The PDK used here is ASAP7 with modified .lib files: the timing, capacitance and power values were changed, while the .lef, .gds and wire RC files are unchanged. All results below are for the modified .lib, and differ from what the original PDK gives.

$ cat src/rtl/fc_pkg.sv
// Shared types and arithmetic helpers for the sequential FC layer.
// Build with FC_RELU_EN defined to fuse a ReLU into the saturation step.
package fc_pkg;

  typedef enum logic [1:0] {
    IDLE,
    RUN,
    SAT,
    DONE
  } state_t;

`ifdef FC_RELU_EN
  localparam bit RELU_EN = 1'b1;
`else
  localparam bit RELU_EN = 1'b0;
`endif

  function automatic int acc_w(input int bw, input int n);
    return 2*bw + $clog2(n+1);
  endfunction

  function automatic longint sat_to_w(
    input longint acc,
    input int     width
  );
    longint hi;
    longint lo;
    hi = (longint'(1) <<< (width-1)) - 1;
    lo = -hi - 1;
    if (acc > hi) return hi;
    if (acc < lo) return lo;
    return acc;
  endfunction

  function automatic longint relu(input longint v);
    return (RELU_EN && v < 0) ? 64'sd0 : v;
  endfunction

endpackage

$ cat src/rtl/fc_mac_lane.sv
// One signed MAC lane: loads a sign-extended bias or adds a full product.
// sum exposes acc+product so the owner can capture a finished dot-product.
module fc_mac_lane #(
  parameter int BW = 8,
  parameter int AW = 19
) (
  input  logic                 clk,
  input  logic                 rst_n,
  input  logic                 load,
  input  logic                 en,
  input  logic signed [BW-1:0] init,
  input  logic signed [BW-1:0] a,
  input  logic signed [BW-1:0] b,
  output logic signed [AW-1:0] sum
);

  logic signed [2*BW-1:0] prod;
  logic signed [AW-1:0]   acc;

  assign prod = a * b;
  assign sum  = acc + {{(AW-2*BW){prod[2*BW-1]}}, prod};

  always_ff @(posedge clk or negedge rst_n) begin
    if (!rst_n) begin
      acc <= '0;
    end else if (load) begin
      acc <= {{(AW-BW){init[BW-1]}}, init};
    end else if (en) begin
      acc <= sum;
    end
  end

endmodule

$ cat src/rtl/fc_seq_mac.sv
// Time-multiplexed FC layer: LANES MACs sweep OUTPUT_SIZE dot-products.
// Optional ReLU on the saturated output when FC_RELU_EN is defined.
module fc_seq_mac
  import fc_pkg::*;
#(
  parameter int BITWIDTH    = 8,
  parameter int INPUT_SIZE  = 7,
  parameter int OUTPUT_SIZE = 5,
  parameter int LANES       = 1
) (
  input  logic                                     clk,
  input  logic                                     rst_n,
  input  logic                                     in_valid,
  output logic                                     in_ready,
  input  logic [BITWIDTH*INPUT_SIZE-1:0]           data,
  input  logic [BITWIDTH*INPUT_SIZE*OUTPUT_SIZE-1:0] weight,
  input  logic [BITWIDTH*OUTPUT_SIZE-1:0]          bias,
  output logic                                     out_valid,
  input  logic                                     out_ready,
  output logic [2*BITWIDTH*OUTPUT_SIZE-1:0]        result,
  output logic                                     busy
);

  localparam int GROUPS = OUTPUT_SIZE / LANES;
  localparam int AW     = acc_w(BITWIDTH, INPUT_SIZE);
  localparam int RW     = 2*BITWIDTH;
  localparam int JW     = INPUT_SIZE > 1 ? $clog2(INPUT_SIZE) : 1;
  localparam int GW     = GROUPS > 1 ? $clog2(GROUPS) : 1;

  if (OUTPUT_SIZE % LANES != 0) begin : g_bad_lanes
    $error("fc_seq_mac: OUTPUT_SIZE must be a multiple of LANES");
  end

  state_t state;
  state_t state_nx;

  logic [JW-1:0] j;
  logic [GW-1:0] g;
  logic          accept;
  logic          last_j;
  logic          last_mac;
  logic          lane_ld;
  logic          lane_en;

  logic [BITWIDTH*INPUT_SIZE-1:0]             data_q;
  logic [BITWIDTH*INPUT_SIZE*OUTPUT_SIZE-1:0] weight_q;
  logic [BITWIDTH*OUTPUT_SIZE-1:0]            bias_q;
  logic [RW*OUTPUT_SIZE-1:0]                  result_q;
  logic [RW*OUTPUT_SIZE-1:0]                  sat_res;
  logic signed [AW-1:0]                       acc_q [OUTPUT_SIZE];

  logic signed [BITWIDTH-1:0] op_a   [LANES];
  logic signed [BITWIDTH-1:0] op_b   [LANES];
  logic signed [BITWIDTH-1:0] b_init [LANES];
  logic signed [AW-1:0]       lane_sum [LANES];

  assign accept   = in_valid && in_ready;
  assign last_j   = (j == JW'(INPUT_SIZE-1));
  assign last_mac = (state == RUN) && last_j && (g == GW'(GROUPS-1));
  assign lane_en  = (state == RUN);
  assign lane_ld  = accept || (state == RUN && last_j && !last_mac);
  assign result   = result_q;

  always_ff @(posedge clk or negedge rst_n) begin
    if (!rst_n) state <= IDLE;
    else        state <= state_nx;
  end

  always_comb begin
    state_nx = state;
    unique case (state)
      IDLE: if (in_valid)  state_nx = RUN;
      RUN:  if (last_mac)  state_nx = SAT;
      SAT:                 state_nx = DONE;
      DONE: if (out_ready) state_nx = IDLE;
      default:             state_nx = IDLE;
    endcase
  end

  always_comb begin
    in_ready  = (state == IDLE);
    out_valid = (state == DONE);
    busy      = (state == RUN) || (state == SAT);
  end

  always_ff @(posedge clk or negedge rst_n) begin
    if (!rst_n) begin
      j <= '0;
      g <= '0;
    end else if (accept) begin
      j <= '0;
      g <= '0;
    end else if (state == RUN) begin
      if (last_j) begin
        j <= '0;
        g <= last_mac ? '0 : g + 1'b1;
      end else begin
        j <= j + 1'b1;
      end
    end
  end

  // Lane l works on neuron g*LANES+l; at a group boundary it preloads the next group's bias.
  always_comb begin
    for (int l = 0; l < LANES; l++) begin
      int i;
      int nb;
      i  = int'(g)*LANES + l;
      nb = i + LANES;
      op_a[l]   = data_q[int'(j)*BITWIDTH +: BITWIDTH];
      op_b[l]   = weight_q[(i*INPUT_SIZE + int'(j))*BITWIDTH +: BITWIDTH];
      b_init[l] = '0;
      if (state == IDLE)
        b_init[l] = bias[l*BITWIDTH +: BITWIDTH];
      else if (nb < OUTPUT_SIZE)
        b_init[l] = bias_q[nb*BITWIDTH +: BITWIDTH];
    end
  end

  for (genvar l = 0; l < LANES; l++) begin : g_lane
    fc_mac_lane #(
      .BW(BITWIDTH),
      .AW(AW)
    ) u_lane (
      .clk  (clk),
      .rst_n(rst_n),
      .load (lane_ld),
      .en   (lane_en),
      .init (b_init[l]),
      .a    (op_a[l]),
      .b    (op_b[l]),
      .sum  (lane_sum[l])
    );
  end

  always_comb begin
    sat_res = '0;
    for (int i = 0; i < OUTPUT_SIZE; i++) begin
      longint s;
      s = relu(sat_to_w(longint'(acc_q[i]), RW));
      sat_res[i*RW +: RW] = s[RW-1:0];
    end
  end

  always_ff @(posedge clk or negedge rst_n) begin
    if (!rst_n) begin
      data_q   <= '0;
      weight_q <= '0;
      bias_q   <= '0;
      result_q <= '0;
      for (int i = 0; i < OUTPUT_SIZE; i++) acc_q[i] <= '0;
    end else begin
      if (accept) begin
        data_q   <= data;
        weight_q <= weight;
        bias_q   <= bias;
      end
      if (state == RUN && last_j) begin
        for (int i = 0; i < OUTPUT_SIZE; i++)
          if (int'(g) == i / LANES) acc_q[i] <= lane_sum[i % LANES];
      end
      if (state == SAT) result_q <= sat_res;
    end
  end

endmodule

$ cat config.mk
export PLATFORM = asap7
export DESIGN_NAME = fc_seq_mac
export DESIGN_NICKNAME = d
export VERILOG_FILES = /design/src/rtl/fc_pkg.sv /design/src/rtl/fc_mac_lane.sv /design/src/rtl/fc_seq_mac.sv
export SDC_FILE = /design/constraint.sdc
export NUM_CORES = 1
export LEC_CHECK = 0
export BUFFER_PORTS_ARGS = -buffer_cell BUFx2_ASAP7_75t_R
export CAP_MARGIN = 25
export CORE_MARGIN = 1
export CORE_UTILIZATION = 30
export CORNER = TC
export DETAILED_ROUTE_END_ITERATION = 10
export GPL_TIMING_DRIVEN = 0
export SETUP_SLACK_MARGIN = 30.0
export SYNTH_ARGS = -nofsm -noshare
export SYNTH_HDL_FRONTEND = slang
export SYNTH_HIERARCHICAL = 1
export SYNTH_MINIMUM_KEEP_SIZE = 0
export SYNTH_SLANG_ARGS = --single-unit
export TC_NLDM_LIB_FILES = /design/modified/asap7sc7p5t_AO_RVT_TT_nldm_211120.lib /design/modified/asap7sc7p5t_INVBUF_RVT_TT_nldm_220122.lib /design/modified/asap7sc7p5t_OA_RVT_TT_nldm_211120.lib /design/modified/asap7sc7p5t_SIMPLE_RVT_TT_nldm_211120.lib /design/modified/asap7sc7p5t_SEQ_RVT_TT_nldm_220123.lib
export TNS_END_PERCENT = 5
$ cat constraint.sdc
# times in ps, capacitances in fF
create_clock -name clk -period 860 [get_ports clk]
set_input_delay 86 -clock clk [delete_from_list [all_inputs] [get_ports clk]]
set_output_delay 86 -clock clk [all_outputs]
set_load 0.5 [all_outputs]
$ cat asap7_excerpts/config.mk
# From asap7/config.mk (excerpt)
# The design's config.mk overrides what is set with ?=.
export DONT_USE_CELLS          = *x1p*_ASAP7* *xp*_ASAP7*
export DONT_USE_CELLS          += SDF* ICG*
export MIN_ROUTING_LAYER       ?= M2
export MIN_CLK_ROUTING_LAYER   ?= M4
export MAX_ROUTING_LAYER       ?= M7
$ cat asap7_excerpts/tech.lef
# From asap7/lef/asap7_tech_1x_201209.lef (excerpt)
LAYER M2
  TYPE ROUTING ;
  DIRECTION HORIZONTAL ;
  WIDTH 0.018 ;
  PITCH 0.045 0.036 ;
END M2
LAYER M3
  TYPE ROUTING ;
  DIRECTION VERTICAL ;
  PITCH 0.036 ;
  WIDTH 0.018 ;
END M3
LAYER M4
  TYPE ROUTING ;
  DIRECTION HORIZONTAL ;
  PITCH 0.048 ;
  WIDTH 0.024 ;
END M4
LAYER M5
  TYPE ROUTING ;
  DIRECTION VERTICAL ;
  PITCH 0.048 ;
  WIDTH 0.024 ;
END M5
LAYER M6
  TYPE ROUTING ;
  DIRECTION HORIZONTAL ;
  PITCH 0.064 ;
  WIDTH 0.032 ;
END M6
LAYER M7
  TYPE ROUTING ;
  DIRECTION VERTICAL ;
  PITCH 0.064 ;
  WIDTH 0.032 ;
  TYPE ROUTING ;
  DIRECTION VERTICAL ;
END M7
# From asap7/lef/asap7sc7p5t_28_R_1x_220121a.lef (excerpt)
SITE asap7sc7p5t
  CLASS CORE ;
  SIZE 0.054 BY 0.270 ;
END asap7sc7p5t
$ cat asap7_excerpts/setRC.tcl
# From asap7/setRC.tcl (excerpt)
# Resistance in kohm and capacitance in fF, per um of wire. Final timing uses extracted values instead.
set_layer_rc -layer M2 -resistance 4.62311E-02 -capacitance 1.84542E-01
set_layer_rc -layer M3 -resistance 3.63251E-02 -capacitance 1.53955E-01
set_layer_rc -layer M4 -resistance 2.03083E-02 -capacitance 1.89434E-01
set_layer_rc -layer M5 -resistance 1.93005E-02 -capacitance 1.71593E-01
set_layer_rc -layer M6 -resistance 1.18619E-02 -capacitance 1.76146E-01
set_layer_rc -layer M7 -resistance 1.25311E-02 -capacitance 1.47030E-01
set_wire_rc -signal -resistance 3.23151E-02 -capacitance 1.73323E-01
set_wire_rc -clock -resistance 5.13971E-02 -capacitance 1.44549E-01
$ cat asap7_excerpts/modified/cells.lib
/* Modified .lib (not the original ASAP7 values) */
/* Excerpt of the modified library that the flow read. Cells: for some kinds of gate, the type with
   the most total area after synthesis of the first run. It also covers part of the worst setup path
   after layout of the first run. Some of that path's arcs have their delay table, with only the
   index points near the path's slews and loads. Where several tables fit an arc's edges, the
   slowest sets its delay; tables that set no delay on this path are left out. The other tables are
   samples, cut to their first index points. Units and nominal conditions, the same in each file,
   are given once. Other cells, attributes and tables are omitted. */
/* /design/modified/asap7sc7p5t_AO_RVT_TT_nldm_211120.lib (modified) */
library (asap7sc7p5t_AO_RVT_TT_nldm_211120) {
  delay_model : table_lookup;
  capacitive_load_unit (1,ff);
  leakage_power_unit : "1pW";
  time_unit : "1ps";
  voltage_unit : "1V";
  nom_voltage : 0.7;
  lu_table_template (delay_template_7x7_x1) {
    variable_1 : input_net_transition;
    variable_2 : total_output_net_capacitance;
  }
  power_lut_template (power_template_7x7_x1) {
    variable_1 : input_transition_time;
    variable_2 : total_output_net_capacitance;
  }
  cell (AO21x1_ASAP7_75t_R) {
    area : 0.08748;
    leakage_power () {
      value : 197.773;
    }
    pin (Y) {
      direction : output;
      function : "(A1 * A2) + (B)";
      max_capacitance : 46.08;
      internal_power () {
        related_pin : "B";
        when : "(!A1 * !A2)";
        rise_power (power_template_7x7_x1) {
          index_1 ("5, 10, 20");
          index_2 ("0.72, 1.44");
          values ( \
            "0.0626646, 0.0651781", \
            "0.0600854, 0.0624569", \
            "0.0575583, 0.059557" \
          );
        }
      }
    }
    pin (A1) {
      direction : input;
      capacitance : 0.400338;
    }
    pin (A2) {
      direction : input;
      capacitance : 0.410414;
    }
    pin (B) {
      direction : input;
      capacitance : 0.410931;
    }
  }
  cell (AO221x1_ASAP7_75t_R) {
    area : 0.1458;
    pin (Y) {
      direction : output;
      function : "(A1 * A2) + (B1 * B2) + (C)";
      max_capacitance : 46.08;
      timing () {
        related_pin : "B1";
        timing_sense : positive_unate;
        timing_type : combinational;
        when : "(A1 * !A2 * B2 * !C)";
        cell_fall (delay_template_7x7_x1) {
          index_1 ("5, 10, 20");
          index_2 ("1.44, 2.88, 5.76");
          values ( \
            "23.1637, 27.6631, 35.4812", \
            "24.1075, 28.6132, 36.4095", \
            "26.1295, 30.6348, 38.4608" \
          );
        }
      }
    }
    pin (A1) {
      direction : input;
      capacitance : 0.339775;
    }
    pin (A2) {
      direction : input;
      capacitance : 0.315076;
    }
    pin (B1) {
      direction : input;
      capacitance : 0.372842;
    }
    pin (B2) {
      direction : input;
      capacitance : 0.349167;
    }
    pin (C) {
      direction : input;
      capacitance : 0.346794;
    }
  }
}
/* /design/modified/asap7sc7p5t_INVBUF_RVT_TT_nldm_220122.lib (modified) */
library (asap7sc7p5t_INVBUF_RVT_TT_nldm_211120) {
  lu_table_template (delay_template_7x7_x1) {
    variable_1 : input_net_transition;
    variable_2 : total_output_net_capacitance;
  }
  power_lut_template (power_template_7x7_x1) {
    variable_1 : input_transition_time;
    variable_2 : total_output_net_capacitance;
  }
  cell (BUFx2_ASAP7_75t_R) {
    area : 0.0729;
    leakage_power () {
      value : 255.117;
    }
    pin (Y) {
      direction : output;
      function : "A";
      max_capacitance : 92.16;
      internal_power () {
        related_pin : "A";
        rise_power (power_template_7x7_x1) {
          index_1 ("5, 10, 20");
          index_2 ("1.44, 2.88, 5.76");
          values ( \
            "0.10949, 0.114726, 0.119454", \
            "0.107193, 0.111994, 0.117349", \
            "0.102413, 0.105478, 0.108916" \
          );
        }
      }
    }
    pin (A) {
      direction : input;
      capacitance : 0.512908;
    }
  }
  cell (BUFx3_ASAP7_75t_R) {
    area : 0.08748;
    pin (Y) {
      direction : output;
      function : "A";
      max_capacitance : 92.16;
      timing () {
        related_pin : "A";
        timing_sense : positive_unate;
        timing_type : combinational;
        cell_rise (delay_template_7x7_x1) {
          index_1 ("5, 10, 20, 40, 80, 160");
          index_2 ("1.44, 2.88, 5.76, 11.52");
          values ( \
            "9.04818, 10.4684, 12.9589, 17.6057", \
            "10.0937, 11.5068, 13.9959, 18.6479", \
            "12.0356, 13.4347, 15.907, 20.5091", \
            "15.12, 16.5607, 19.0744, 23.7345", \
            "19.2831, 20.8023, 23.3393, 28.003", \
            "24.7475, 26.4455, 29.1249, 33.7992" \
          );
        }
      }
    }
    pin (A) {
      direction : input;
      capacitance : 0.604406;
    }
  }
  cell (INVx1_ASAP7_75t_R) {
    area : 0.04374;
    leakage_power () {
      value : 99.2481;
    }
    pin (Y) {
      direction : output;
      function : "!A";
      max_capacitance : 46.08;
      timing () {
        related_pin : "A";
        timing_sense : negative_unate;
        timing_type : combinational;
        cell_rise (delay_template_7x7_x1) {
          index_1 ("5, 10, 20");
          index_2 ("0.72, 1.44");
          values ( \
            "6.56179, 9.34919", \
            "8.26439, 11.0351", \
            "11.0135, 14.5052" \
          );
        }
      }
    }
    pin (A) {
      direction : input;
      capacitance : 0.471145;
    }
  }
}
/* /design/modified/asap7sc7p5t_OA_RVT_TT_nldm_211120.lib (modified) */
library (asap7sc7p5t_OA_RVT_TT_nldm_211120) {
  lu_table_template (delay_template_7x7_x1) {
    variable_1 : input_net_transition;
    variable_2 : total_output_net_capacitance;
  }
  cell (OA211x2_ASAP7_75t_R) {
    area : 0.11664;
    leakage_power () {
      value : 394.531;
    }
    pin (Y) {
      direction : output;
      function : "(A1 * B * C) + (A2 * B * C)";
      max_capacitance : 92.16;
    }
    pin (A1) {
      direction : input;
      capacitance : 0.351426;
    }
    pin (A2) {
      direction : input;
      capacitance : 0.372174;
    }
    pin (B) {
      direction : input;
      capacitance : 0.283545;
    }
    pin (C) {
      direction : input;
      capacitance : 0.291207;
    }
  }
  cell (OA21x2_ASAP7_75t_R) {
    area : 0.10206;
    pin (Y) {
      direction : output;
      function : "(A1 * B) + (A2 * B)";
      max_capacitance : 92.16;
      timing () {
        related_pin : "A2";
        timing_sense : positive_unate;
        timing_type : combinational;
        cell_fall (delay_template_7x7_x1) {
          index_1 ("5, 10, 20");
          index_2 ("1.44, 2.88");
          values ( \
            "14.7248, 16.8658", \
            "15.5699, 17.7179", \
            "17.5233, 19.6705" \
          );
        }
      }
    }
    pin (A1) {
      direction : input;
      capacitance : 0.399372;
    }
    pin (A2) {
      direction : input;
      capacitance : 0.421122;
    }
    pin (B) {
      direction : input;
      capacitance : 0.412311;
    }
  }
}
/* /design/modified/asap7sc7p5t_SIMPLE_RVT_TT_nldm_211120.lib (modified) */
library (asap7sc7p5t_SIMPLE_RVT_TT_nldm_211120) {
  lu_table_template (delay_template_7x7_x1) {
    variable_1 : input_net_transition;
    variable_2 : total_output_net_capacitance;
  }
  cell (AND2x2_ASAP7_75t_R) {
    area : 0.08748;
    leakage_power () {
      value : 408.916;
    }
    pin (Y) {
      direction : output;
      function : "(A * B)";
      max_capacitance : 92.16;
      timing () {
        related_pin : "A";
        timing_sense : positive_unate;
        timing_type : combinational;
        cell_rise (delay_template_7x7_x1) {
          index_1 ("5, 10, 20");
          index_2 ("1.44, 2.88, 5.76");
          values ( \
            "10.3994, 12.3171, 15.6488", \
            "11.0477, 12.9596, 16.3041", \
            "12.2832, 14.1918, 17.5278" \
          );
        }
      }
    }
    pin (A) {
      direction : input;
      capacitance : 0.473659;
    }
    pin (B) {
      direction : input;
      capacitance : 0.515796;
    }
  }
  cell (FAx1_ASAP7_75t_R) {
    area : 0.20412;
    leakage_power () {
      value : 362.843;
    }
    pin (CON) {
      direction : output;
      function : "(!A * !B) + (!A * !CI) + (!B * !CI)";
      max_capacitance : 46.08;
    }
    pin (SN) {
      direction : output;
      function : "(A * B * !CI) + (A * !B * CI) + (!A * B * CI) + (!A * !B * !CI)";
      max_capacitance : 46.08;
    }
    pin (A) {
      direction : input;
      capacitance : 1.2606;
    }
    pin (B) {
      direction : input;
      capacitance : 1.37773;
    }
    pin (CI) {
      direction : input;
      capacitance : 1.03118;
    }
  }
  cell (MAJx2_ASAP7_75t_R) {
    area : 0.13122;
    pin (Y) {
      direction : output;
      function : "(A * B) + (A * C) + (B * C)";
      max_capacitance : 92.16;
      timing () {
        related_pin : "C";
        timing_sense : positive_unate;
        timing_type : combinational;
        when : "(A * !B)";
        cell_fall (delay_template_7x7_x1) {
          index_1 ("5, 10");
          index_2 ("1.44, 2.88");
          values ( \
            "23.6085, 26.6938", \
            "24.8036, 27.8752" \
          );
        }
      }
      timing () {
        related_pin : "C";
        timing_sense : positive_unate;
        timing_type : combinational;
        when : "(!A * B)";
        cell_fall (delay_template_7x7_x1) {
          index_1 ("5, 10, 20");
          index_2 ("1.44, 2.88");
          values ( \
            "23.5793, 26.669", \
            "24.9928, 28.0863", \
            "27.4973, 30.5915" \
          );
        }
      }
    }
    pin (A) {
      direction : input;
      capacitance : 0.412356;
    }
    pin (B) {
      direction : input;
      capacitance : 0.77812;
    }
    pin (C) {
      direction : input;
      capacitance : 0.661717;
    }
  }
  cell (NAND2x1_ASAP7_75t_R) {
    area : 0.08748;
    leakage_power () {
      value : 229.001;
    }
    pin (Y) {
      direction : output;
      function : "(!A) + (!B)";
      max_capacitance : 46.08;
      timing () {
        related_pin : "B";
        timing_sense : negative_unate;
        timing_type : combinational;
        cell_fall (delay_template_7x7_x1) {
          index_1 ("10, 20, 40");
          index_2 ("0.72, 1.44");
          values ( \
            "6.84073, 8.63058", \
            "8.58127, 11.0114", \
            "10.8391, 14.1953" \
          );
        }
      }
    }
    pin (A) {
      direction : input;
      capacitance : 0.792146;
    }
    pin (B) {
      direction : input;
      capacitance : 0.792265;
    }
  }
  cell (NOR2x1_ASAP7_75t_R) {
    area : 0.08748;
    leakage_power () {
      value : 130.48;
    }
    pin (Y) {
      direction : output;
      function : "(!A * !B)";
      max_capacitance : 46.08;
      timing () {
        related_pin : "A";
        timing_sense : negative_unate;
        timing_type : combinational;
        cell_rise (delay_template_7x7_x1) {
          index_1 ("5, 10");
          index_2 ("0.72, 1.44, 2.88");
          values ( \
            "5.50771, 7.17269, 10.4527", \
            "6.40001, 8.07812, 11.3752" \
          );
        }
      }
    }
    pin (A) {
      direction : input;
      capacitance : 0.901224;
    }
    pin (B) {
      direction : input;
      capacitance : 0.915462;
    }
  }
  cell (OR2x2_ASAP7_75t_R) {
    area : 0.08748;
    pin (Y) {
      direction : output;
      function : "(A) + (B)";
      max_capacitance : 92.16;
      timing () {
        related_pin : "B";
        timing_sense : positive_unate;
        timing_type : combinational;
        cell_fall (delay_template_7x7_x1) {
          index_1 ("10, 20");
          index_2 ("1.44, 2.88, 5.76");
          values ( \
            "22.1708, 25.3207, 30.5595", \
            "25.136, 28.2864, 33.5297" \
          );
        }
      }
    }
    pin (A) {
      direction : input;
      capacitance : 0.329366;
    }
    pin (B) {
      direction : input;
      capacitance : 0.338497;
    }
  }
  cell (OR3x1_ASAP7_75t_R) {
    area : 0.08748;
    leakage_power () {
      value : 213.379;
    }
    pin (Y) {
      direction : output;
      function : "(A) + (B) + (C)";
      max_capacitance : 46.08;
    }
    pin (A) {
      direction : input;
      capacitance : 0.384481;
    }
    pin (B) {
      direction : input;
      capacitance : 0.35949;
    }
    pin (C) {
      direction : input;
      capacitance : 0.359676;
    }
  }
  cell (TIEHIx1_ASAP7_75t_R) {
    area : 0.04374;
    leakage_power () {
      value : 1.9115;
    }
    pin (H) {
      direction : output;
      function : "1";
    }
  }
  cell (XNOR2x2_ASAP7_75t_R) {
    area : 0.16038;
    leakage_power () {
      value : 416.305;
    }
    pin (Y) {
      direction : output;
      function : "(A * B) + (!A * !B)";
      max_capacitance : 92.16;
    }
    pin (A) {
      direction : input;
      capacitance : 0.953202;
    }
    pin (B) {
      direction : input;
      capacitance : 0.921541;
    }
  }
  cell (XOR2x1_ASAP7_75t_R) {
    area : 0.17496;
    pin (Y) {
      direction : output;
      function : "(A * !B) + (!A * B)";
      max_capacitance : 46.08;
      timing () {
        related_pin : "B";
        timing_sense : positive_unate;
        timing_type : combinational;
        when : "!A";
        cell_fall (delay_template_7x7_x1) {
          index_1 ("5, 10, 20");
          index_2 ("0.72, 1.44");
          values ( \
            "12.4206, 13.5433", \
            "13.1506, 14.2773", \
            "14.9386, 16.0743" \
          );
        }
      }
    }
    pin (A) {
      direction : input;
      capacitance : 1.48862;
    }
    pin (B) {
      direction : input;
      capacitance : 1.49213;
    }
  }
}
/* /design/modified/asap7sc7p5t_SEQ_RVT_TT_nldm_220123.lib (modified) */
library (asap7sc7p5t_SEQ_RVT_TT_nldm_220123) {
  lu_table_template (delay_template_7x7) {
    variable_1 : input_net_transition;
    variable_2 : total_output_net_capacitance;
  }
  power_lut_template (passive_power_template_7x1) {
    variable_1 : input_transition_time;
  }
  cell (DFFASRHQNx1_ASAP7_75t_R) {
    area : 0.37908;
    leakage_power () {
      value : 579.996;
    }
    pin (QN) {
      direction : output;
      function : "IQN";
      max_capacitance : 46.08;
      timing () {
        related_pin : "CLK";
        timing_sense : non_unate;
        timing_type : rising_edge;
        cell_fall (delay_template_7x7) {
          index_1 ("5, 10");
          index_2 ("0.72, 1.44");
          values ( \
            "29.8203, 33.1358", \
            "30.7958, 34.119" \
          );
        }
      }
    }
    pin (CLK) {
      direction : input;
      capacitance : 0.398093;
      internal_power () {
        when : "(!D * !RESETN * !SETN * !QN)";
        rise_power (passive_power_template_7x1) {
          index_1 ("5, 10, 20");
          values ( \
            "0.224292, 0.221851, 0.217752" \
          );
        }
      }
    }
    pin (D) {
      direction : input;
      capacitance : 0.483044;
    }
    pin (RESETN) {
      direction : input;
      capacitance : 0.636219;
    }
    pin (SETN) {
      direction : input;
      capacitance : 0.928327;
    }
    ff (IQN,IQNN) {
      clear : "!SETN";
      clocked_on : "CLK";
      next_state : "!D";
      preset : "!RESETN";
    }
  }
}
The following results are with the modified .lib, not the original.
== Yosys cells after proc, flatten, opt, wreduce, memory -nomap -nowiden ==
Cells that the tools add are included.

* Bits in registers: 578
* Input bits: 380
* Logic and storage cells: 115

* Add/sub/neg operators: 5
* Multiply operators: 2
* Magnitude comparators: 11
* Eq/ne operators: 12
* Shifts and indexed selects: 3
* Muxes and demuxes: 50
* Reductions and logical operators: 19

{| class="wikitable"
|+ Operators with widths
! cell !! count
|-
| $shiftx A280 B11 Y8 || 1
|-
| $mux W16 || 15
|-
| $gt A19 B16 Y1 const B || 5
|-
| $lt A19 B16 Y1 const B || 5
|-
| $mux W15 || 5
|-
| $shiftx A56 B7 Y8 || 1
|-
| $shiftx A40 B8 Y8 || 1
|-
| $mux W19 || 2
|-
| $mux W3 || 7
|-
| $add A19 B19 Y19 || 1
|-
| $mul A8 B8 Y16 || 1
|-
| $mux W8 || 2
|-
| $eq A3 B3 Y1 const B || 5
|-
| $mux W1 || 15
|-
| $reduce_and A2 Y1 || 6
|-
| $pmux W2 S4 || 1
|-
| $add A6 B3 Y7 || 1
|-
| $add A3 B1 Y3 const B || 2
|-
| $mul A3 B3 Y6 const B || 1
|-
| $mux W2 || 3
|-
| $reduce_bool A2 Y1 || 3
|-
| $add A3 B1 Y4 const B || 1
|-
| $eq A2 B2 Y1 const B || 2
|-
| $logic_and A1 B1 Y1 || 4
|-
| 10 further kinds || 12
|}

== Longest topological paths before layout ==
Gate-level depths: netlist of the first run.

* Word-level depth: 7
* Gate-level depth with buffers: 40

== Cells and area by module ==
The synthesis of the first run kept the hierarchy.

{| class="wikitable"
|+ Modules (own cells, without submodules)
! module !! instances !! cells each !! area an instance (µm²)
|-
| fc_seq_mac || 1 || 3304 || 436.642
|-
| fc_mac_lane || 1 || 522 || 61.119
|}

== Worst setup path before layout of the first run ==
Ideal clock, no wire load.

* Kind: register -> register
* Start point: register j[0]
* End point: register acc_q[37] (netlist bit)
* Library setup time: 10.3 ps
* Data arrival time: 871.1 ps
* Data required time: 849.7 ps
* Path slack: -21.3 ps
* Stages on the path, launching flop included: 39
* Clock period less this slack: 881.3 ps
* Cell sequence: DFFASRHQNx1 > BUFx2 > BUFx2 > BUFx2 > OR3x1 > BUFx2 > FAx1 > BUFx2 > BUFx2 > BUFx2 > BUFx2 > OA211x2 > AO21x1 > OA211x2 > OR4x1 > BUFx3 > BUFx2 > AND2x2 > [... 3 more ...] > XOR2x2 > FAx1 > INVx1 > FAx1 > INVx1 > FAx1 > MAJx2 > MAJx2 > MAJx2 > OA21x2 > AO221x1 > AO221x1 > OR2x2 > AO21x1 > AO22x1 > XNOR2x2 > AO21x1 > BUFx2

{| class="wikitable"
|+ RTL lines
! what !! RTL line !! text
|-
| start, declared || fc_seq_mac.sv:37 || <nowiki>logic [JW-1:0] j;</nowiki>
|-
| start signal, assigned || fc_seq_mac.sv:98 || <nowiki>j <= j + 1'b1;</nowiki>
|-
| end, declared || fc_seq_mac.sv:50 || <nowiki>logic signed [AW-1:0] acc_q [OUTPUT_SIZE];</nowiki>
|}

== Cells and area after synthesis of the first run, for the excerpt's cell types ==
{| class="wikitable"
|+ Instances and area
! cell type !! count !! total area (µm²)
|-
| DFFASRHQNx1 || 570 || 216.076
|-
| BUFx2 || 808 || 58.903
|-
| AO21x1 || 632 || 55.287
|-
| NOR2x1 || 373 || 32.630
|-
| OA211x2 || 168 || 19.596
|-
| AND2x2 || 213 || 18.633
|-
| NAND2x1 || 189 || 16.534
|-
| INVx1 || 343 || 15.003
|-
| FAx1 || 53 || 10.818
|-
| XNOR2x2 || 47 || 7.538
|-
| OR3x1 || 84 || 7.348
|-
| OA21x2 || 45 || 4.593
|-
| MAJx2 || 21 || 2.756
|-
| OR2x2 || 26 || 2.274
|-
| BUFx3 || 13 || 1.137
|-
| AO221x1 || 3 || 0.437
|-
| XOR2x1 || 1 || 0.175
|-
| TIEHIx1 || 2 || 0.087
|-
| other types (26) || 235 || 27.935
|-
| total || 3826 || 497.761
|}

== Worst setup path after layout of the first run, arc by arc ==
Extracted parasitics: loads include the wires, and delays are computed at the effective capacitance, not at the whole load.

* Kind: register -> register
* Launch clock arrival: 57.2 ps

{| class="wikitable"
|+ Arcs
! cell type !! pins !! transitions !! wire delay to the input (ps) !! input slew (ps) !! load capacitance (fF) !! arc delay (ps) !! arrival at the output (ps)
|-
| DFFASRHQNx1 || CLK to QN || rise to fall || 0.0 || 9.2 || 0.67 || 30.4 || 87.6
|-
| BUFx3 || A to Y || fall to fall || 0.1 || 11.6 || 6.07 || 14.4 || 102.0
|-
| BUFx6f || A to Y || fall to fall || 1.3 || 12.2 || 2.39 || 10.6 || 113.9
|-
| XOR2x1 || B to Y || fall to fall || 0.3 || 4.5 || 1.25 || 13.1 || 127.3
|-
| OR3x1 || B to Y || fall to fall || 0.1 || 7.5 || 0.73 || 25.8 || 153.2
|-
| BUFx3 || A to Y || fall to fall || 0.1 || 10.9 || 1.30 || 10.9 || 164.2
|-
| FAx1 || A to SN || fall to rise || 0.1 || 4.6 || 2.03 || 50.0 || 214.2
|-
| BUFx3 || A to Y || rise to rise || 0.7 || 59.6 || 6.07 || 20.5 || 235.4
|-
| BUFx6f || A to Y || rise to rise || 2.0 || 15.8 || 5.76 || 12.0 || 249.4
|-
| BUFx6f || A to Y || rise to rise || 0.3 || 7.9 || 14.95 || 13.1 || 262.7
|-
| BUFx3 || A to Y || rise to rise || 3.1 || 19.3 || 9.86 || 18.5 || 284.3
|-
| NAND2x1 || B to Y || rise to fall || 1.0 || 20.8 || 0.36 || 7.4 || 292.7
|-
| [... 19 more ...] || -- || -- || -- || -- || -- || -- || --
|-
| MAJx2 || C to Y || fall to fall || 0.2 || 4.9 || 0.76 || 22.1 || 690.8
|-
| MAJx2 || C to Y || fall to fall || 0.1 || 8.6 || 1.64 || 25.0 || 715.8
|-
| MAJx2 || B to Y || fall to fall || 0.2 || 11.4 || 1.19 || 25.9 || 741.9
|-
| OA21x2 || A2 to Y || fall to fall || 0.1 || 9.9 || 1.27 || 15.3 || 757.2
|-
| AO221x1 || B1 to Y || fall to fall || 0.1 || 6.6 || 2.09 || 25.3 || 782.6
|-
| AO221x1 || B2 to Y || fall to fall || 0.4 || 16.8 || 1.31 || 25.5 || 808.5
|-
| OR2x2 || B to Y || fall to fall || 0.2 || 12.4 || 1.17 || 22.3 || 830.9
|-
| AO21x1 || A2 to Y || fall to fall || 0.1 || 9.3 || 1.37 || 17.3 || 848.3
|-
| AO22x2 || A2 to Y || fall to fall || 0.2 || 10.8 || 1.54 || 21.0 || 869.5
|-
| XNOR2x2 || B to Y || fall to rise || 0.1 || 9.1 || 4.90 || 20.3 || 889.9
|-
| AO21x1 || A2 to Y || rise to rise || 0.7 || 16.3 || 0.76 || 15.4 || 906.1
|-
| BUFx3 || A to Y || rise to rise || 0.1 || 8.7 || 0.52 || 8.9 || 915.0
|}

* Data arrival time: 915.1 ps
* Data required time: 902.5 ps
* Path slack: -12.6 ps

The following results are with the modified .lib, not the original.
==> results.json, run 1 <==
{
  "synth_ff_type": "DFFASRHQNx1",
  "critical_path_buf_inv_count": 15,
  "ys_seq_area_share_pct": 43.4,
  "grt.m3_usage_pct": 17.9,
  "diodes": 0,
  "m2Wirelength_mm": 5.22,
  "cpLargestDelayFamily": "adder cells",
  "status": "finished, violations left",
  "crit_top_cell": "BUFx3",
  "maxSlewHeadroom_pct": 0.976,
  "setup_viol": 16,
  "ant_nets": 0,
  "drive_gt1_share_pct": 39.7,
  "wl_m3_mm": 6.61,
  "cp.depth": 40,
  "drc": 0,
  "num_rows": 150,
  "clkLatencyLatePin_ps": 62,
  "track_usage_pct": 8.91,
  "first_pass_iters": 4,
  "violations": "setup timing",
  "htreeDepth": 2,
  "area_growth_pct": 19.9,
  "first_iter_violations": 770,
  "crit_fanout": 10,
  "die_area_um2": 1830,
  "fin_skew_ps": 11.7,
  "rsz0062_at_grt": "true",
  "slew_violations": 0,
  "required_ps": 902,
  "async_flop_share_pct": 100,
  "cts_tree": "done",
  "gp_congestion": 0.586,
  "slowest_delay_ps": 50,
  "grt-ovfl-total": 0,
  "m2_usage_pct": 21.4,
  "routed_via_density": 6.78,
  "drt_wl_total_mm": 13.8,
  "portBuffers": 462,
  "grt_pass1_wl_mm": 19.8,
  "synthCells": 3826,
  "ys_ff_latch": 570,
  "dpl_cell_area_um2": 572,
  "core_area_um2": 1650,
  "placed_cells": 5236,
  "yosysWarnings": 33,
  "slowest_stage": "FAx1",
  "fin_area_um2": 597,
  "finalCritPeriodShare_pct": 101,
  "syn_area_per_cell_um2": 0.130,
  "synth.cell_area_um2": 498,
  "grt_pass1_vias": 32200,
  "fin_crit_ps": 873,
  "max_freq_mhz": 1150,
  "die_h_um": 42.7,
  "grt_max_degree": 161,
  "dp_hpwl_mm": 10.8,
  "wl_per_cell_um": 2.57,
  "die_w_um": 42.7,
  "crit_path_end_kind": "flip-flop",
  "clock_path_buffers": 3,
  "cts-root-buf": "BUFx8",
  "grt_util_m4_pct": 2.59,
  "cp-start-kind": "flip-flop",
  "worst_slew_pin_slew_ps": 317,
  "finalHoldViolations": 0,
  "stdcell_count": 5367,
  "fillCellCount": 8108,
  "ff2ff_path_depth": 40,
  "initial_core_util_pct": 30.2,
  "clk_pin_slew_ps": 9,
  "yosys.cell_types.count": 44,
  "arrival_ps": 915,
  "grt-busiest-layer": "M2",
  "fin_ws_ps": -12.6,
  "nets": 5397,
  "hold_class": "input port to async pin",
  "critical_path_class": "flip-flop to flip-flop",
  "m4_wirelength_mm": 1.52,
  "numCtsBuffers": 36,
  "drv_cap": 0,
  "io_pins": 463,
  "vias": 36400,
  "cts.sinks": 570
}
[per-stage QoR]
stage / setup TNS (ps) / setup WS (ps) / hold slack (ps) / utilization (%)
after global routing: -975 / -48.8 / 33.1 / 36.3
final: -131 / -12.6 / 34.9 / 36.3
after floorplan: 0 / 8.60 / 47.8 / -
after global placement: -3690 / -117 / 51.2 / 34.6
after detailed placement: -3923 / -122 / 51.5 / 34.8
after CTS: -374 / -24.0 / 29.2 / 36.1
[sequential cells by signal, indices dropped and copies added, names as in the netlist]
register,cells
g,3
g_lane.u_lane/acc,19
weight_q,280
j,3
data_q,56
bias_q,32
result,80
state,2
acc_q,95
[logic make-up (layout without fill, tap and decap cells)]
family | Yosys count | after routing | synth area share (%)
other cells | 2 | 570 | 0.0176
flops | 570 | 570 | 43.4
simple gates | 962 | 962 | 17.1
compound gates | 976 | 976 | 19.2
fa+ha+maj | 75 | 75 | 2.76
xor+xnor | 71 | 71 | 2.30
buf+inv | 1170 | 1767 | 15.2
[layer usage]
layer  part of all wire, %  vias to the layer above
M1                       -                    13300
M7                       0                        -
M5                     3.2                        2
M4                      11                      310
M6                       0                        0
M2                      38                    20500
M3                      48                     2273
[cells in the final DEF, fill, tap and decap left out, drive strengths merged, types with 3 or more instances in the layout]
cell,count
OA211,168
AOI21,87
AO32,10
AO221,3
TIEHI,570
OAI22,4
XOR2,20
INV,357
AND3,45
CKINVDC,5
AND4,12
BUF,1405
FA,53
NAND2,191
OR4,14
OR3,84
OAI21,16
OR2,26
AO21,632
DFFASRHQN,570
MAJ,22
OA21,45
XNOR2,51
NOR2,373
AND2,214
[path summary, 6_finish.rpt]
kind                                        from                        end  slack, ps
setup / recovery                g[1]$_DFFE_PN0P_      acc_q[37]$_DFFE_PN0P_        -13
hold / removal                             rst_n     result[35]$_DFFE_PN0P_         35
min in group clk                      weight[11]   weight_q[11]$_DFFE_PN0P_         49
hold reg to reg            acc_q[80]$_DFFE_PN0P_      result[4]$_DFFE_PN0P_         51
max in group asynchronous                  rst_n  weight_q[174]$_DFFE_PN0P_        446
setup reg to reg                g[1]$_DFFE_PN0P_      acc_q[37]$_DFFE_PN0P_        -13
[cell usage after synthesis, drive strengths merged, types with 16 or more instances]
| master | count | area, µm² |
|---|---|---|
| NOR2 | 373 | 32.6 |
| OA21 | 45 | 4.59 |
| AND3 | 45 | 3.94 |
| FA | 53 | 10.8 |
| OR3 | 84 | 7.35 |
| INV | 346 | 15.2 |
| MAJ | 22 | 2.90 |
| AO21 | 632 | 55.3 |
| OA211 | 168 | 19.6 |
| AOI21 | 87 | 10.1 |
| XOR2 | 20 | 3.22 |
| AND2 | 214 | 18.8 |
| XNOR2 | 51 | 8.24 |
| DFFASRHQN | 570 | 216 |
| OAI21 | 16 | 1.87 |
| OR2 | 26 | 2.27 |
| NAND2 | 191 | 16.8 |
| BUF | 824 | 60.5 |
[area by class of cell]
class	count	area (µm²)	area share, %
sequential	570	216	36.2
tap	376	11.0	1.84
tie	570	24.9	4.18
clock inverter	16	2.83	0.474
multi-input combinational	2084	207	34.6
clock buffer	49	13.8	2.32
buffer	824	64.7	10.8
timing repair buffer	532	41.8	7.01
inverter	346	15.3	2.55
[worst reg2reg max path, delay by kind of cell (launching register included)]
kind | cells | stage delay (ps)
simple gates | 7 | 146
buf+inv | 15 | 198
compound gates | 7 | 144
fa+ha+maj | 8 | 283
xor+xnor | 3 | 58
flops | 1 | 30
[repair_timing]
action,in CTS,in global routing
hold endpoints to repair,0,0
setup endpoints to repair,72,48
resized for setup,36,19
pin swaps,78,21
hold buffers,0,0
setup buffers,52,6
cloned,3,5
Power of run 1 is left out: the tool's default activity adds up to more than one toggle a clock period on the data nets, which glitch-free logic cannot reach.
==> run 2: changes to the inputs <==
--- a/config.mk
+++ b/config.mk
@@ -10,6 +10,7 @@
 export CORE_MARGIN = 1
 export CORE_UTILIZATION = 30
 export CORNER = TC
+export CTS_BUF_LIST = BUFx8_ASAP7_75t_R
 export DETAILED_ROUTE_END_ITERATION = 10
 export GPL_TIMING_DRIVEN = 0
 export SETUP_SLACK_MARGIN = 30.0
The following results are with the modified .lib, not the original.
==> run 2 against run 1 <==
  * The run ends with slew limit, setup timing unresolved
  * Clock skew shrank 5.5 ps
  * Register-to-register slack gained 5 ps
  * Count of clock-buffer cells in the layout grew 35
  * Fmax grew 0.55%
  * Critical path depth grew 2
  * Global-route usage grew 0.14 points
  * Critical path type unchanged
==> results.json, run 2 (same netlist as run 1, synthesis figures left out) <==
{
  "status": "finished, violations left",
  "violations": "slew limit, setup timing",
  "crit_path_end_kind": "flip-flop",
  "num_rows": 150,
  "fillCellCount": 8129,
  "grt_pass1_vias": 32600,
  "vias": 36700,
  "worst_slew_pin_slew_ps": 345,
  "numCtsBuffers": 72,
  "max_freq_mhz": 1150,
  "critical_path_class": "flip-flop to flip-flop",
  "fin_hold_ws_ps": 37.1,
  "fin_skew_ps": 6.27,
  "finalHoldViolations": 0,
  "die_area_um2": 1830,
  "area_growth_pct": 20.3,
  "slowest_delay_ps": 50,
  "cts-root-buf": "BUFx8",
  "hold_class": "input port to async pin",
  "portBuffers": 462,
  "die_w_um": 42.7,
  "maxSlewHeadroom_pct": -7.85,
  "core_area_um2": 1650,
  "crit_top_cell": "BUFx3",
  "drive_gt1_share_pct": 40.1,
  "fin_crit_ps": 868,
  "arrival_ps": 910,
  "rsz0062_at_grt": "true",
  "pre_cts_ws_ps": -122,
  "cts_tree": "done",
  "final_util_pct": 36.4,
  "drv_cap": 0,
  "drc": 0,
  "cp-start-kind": "flip-flop",
  "dp_hpwl_mm": 10.8,
  "top_register": "weight_q",
  "clkLatencyLatePin_ps": 58,
  "ant_nets": 0,
  "ff2ff_path_depth": 42,
  "largest_register_ffs": 280,
  "clock_path_buffers": 3,
  "first_pass_iters": 4,
  "multi_input_area_um2": 207,
  "htreeDepth": 3,
  "io_pins": 463,
  "crit_fanout": 10,
  "r2r-start": "g[1]$_DFFE_PN0P_",
  "die_h_um": 42.7,
  "fin_ws_ps": -7.82,
  "initial_core_util_pct": 30.2,
  "layout.area.seq_um2": 216,
  "setup_viol": 11,
  "r2r-end": "acc_q[75]$_DFFE_PN0P_",
  "first_iter_violations": 713,
  "track_usage_pct": 9.05,
  "cts.sinks": 570,
  "layout_common_cells": "BUFx2 (1,205), AO21x1 (632), DFFASRHQNx1 (570), TIEHIx1 (570), NOR2x1 (372)",
  "diodes": 0,
  "slew_violations": 30,
  "required_ps": 902,
  "rrSetupSlack_ps": -8,
  "final_common_cell": "BUFx2",
  "finalCritPeriodShare_pct": 101,
  "postCtsHoldBufs": 0,
  "clk_pin_slew_ps": 9,
  "gp_congestion": 0.586,
  "wl_per_cell_um": 2.56,
  "drt_wl_total_mm": 13.9,
  "grt-ovfl-total": 0,
  "routed_via_density": 6.76,
  "grt_max_degree": 161,
  "slowest_stage": "FAx1",
  "fin_area_um2": 599,
  "grt_pass1_wl_mm": 20.0,
  "nets": 5430,
  "dpl_cell_area_um2": 572
}
-- run 2: layout make-up --
| class | count | area share (%) |
|---|---|---|
| plain buffers | 824 | 10.8 |
| clock buffers | 84 | 2.45 |
| clock inverters | 44 | 0.643 |
| inverters | 346 | 2.55 |
| multi-input cells | 2084 | 34.5 |
| flip-flops and latches | 570 | 36.1 |
| well taps | 376 | 1.83 |
| tie cells | 570 | 4.16 |
| repair buffers | 529 | 6.98 |
-- run 2: worst max-delay path by stage --
stage	start	to	slack [ps]	cells past startpoint
2_1_floorplan	g[1]$_DFFE_PN0P_	acc_q[37]$_DFFE_PN0P_	9	39
3_3_place_gp	g[0]$_DFFE_PN0P_	acc_q[94]$_DFFE_PN0P_	-117	38
3_5_place_dp	g[0]$_DFFE_PN0P_	acc_q[94]$_DFFE_PN0P_	-122	38
4_1_cts	g[1]$_DFFE_PN0P_	acc_q[56]$_DFFE_PN0P_	-21	41
5_1_grt	g[1]$_DFFE_PN0P_	acc_q[75]$_DFFE_PN0P_	-48	43
6_report	g[1]$_DFFE_PN0P_	acc_q[75]$_DFFE_PN0P_	-8	42
-- run 2: metal layers --
| layer | up-vias | GRT usage (%) | routed length [µm] |
|---|---|---|---|
| M7 | - | 0 | 0 |
| M6 | 0 | 0 | 2 |
| M5 | 2 | 2.07 | 484 |
| M4 | 354 | 3.19 | 1600 |
| M3 | 2379 | 17.8 | 6580 |
| M2 | 20500 | 21.3 | 5250 |
| M1 | 13400 | - | - |
-- run 2: repair_timing --
action	4_1_cts	5_1_grt
setup buffers	51	5
setup endpoints to repair	72	48
pin swaps	74	31
cloned	3	4
resized for setup	52	14
-- run 2: stage by stage --
| step | TNS [ps] | instances |
|---|---|---|
| after detailed placement | -3923 | 5236 |
| after floorplan | 0 | 4394 |
| after CTS | -304 | 5418 |
| final | -57.4 | 5427 |
| after global routing | -904 | 5427 |
| after global placement | -3690 | 5232 |
-- run 2: worst max-delay path, delay by kind of cell (launching register included) --
family	cells	cell delay [ps]
adders and majority gates	8	268
AOI/OAI and AO/OA	8	157
xor gates and xnor gates	3	54
DFF	1	30
buffers and inverters	16	189
and+or+nand+nor	7	141
Power of run 2 is left out for the same reason.
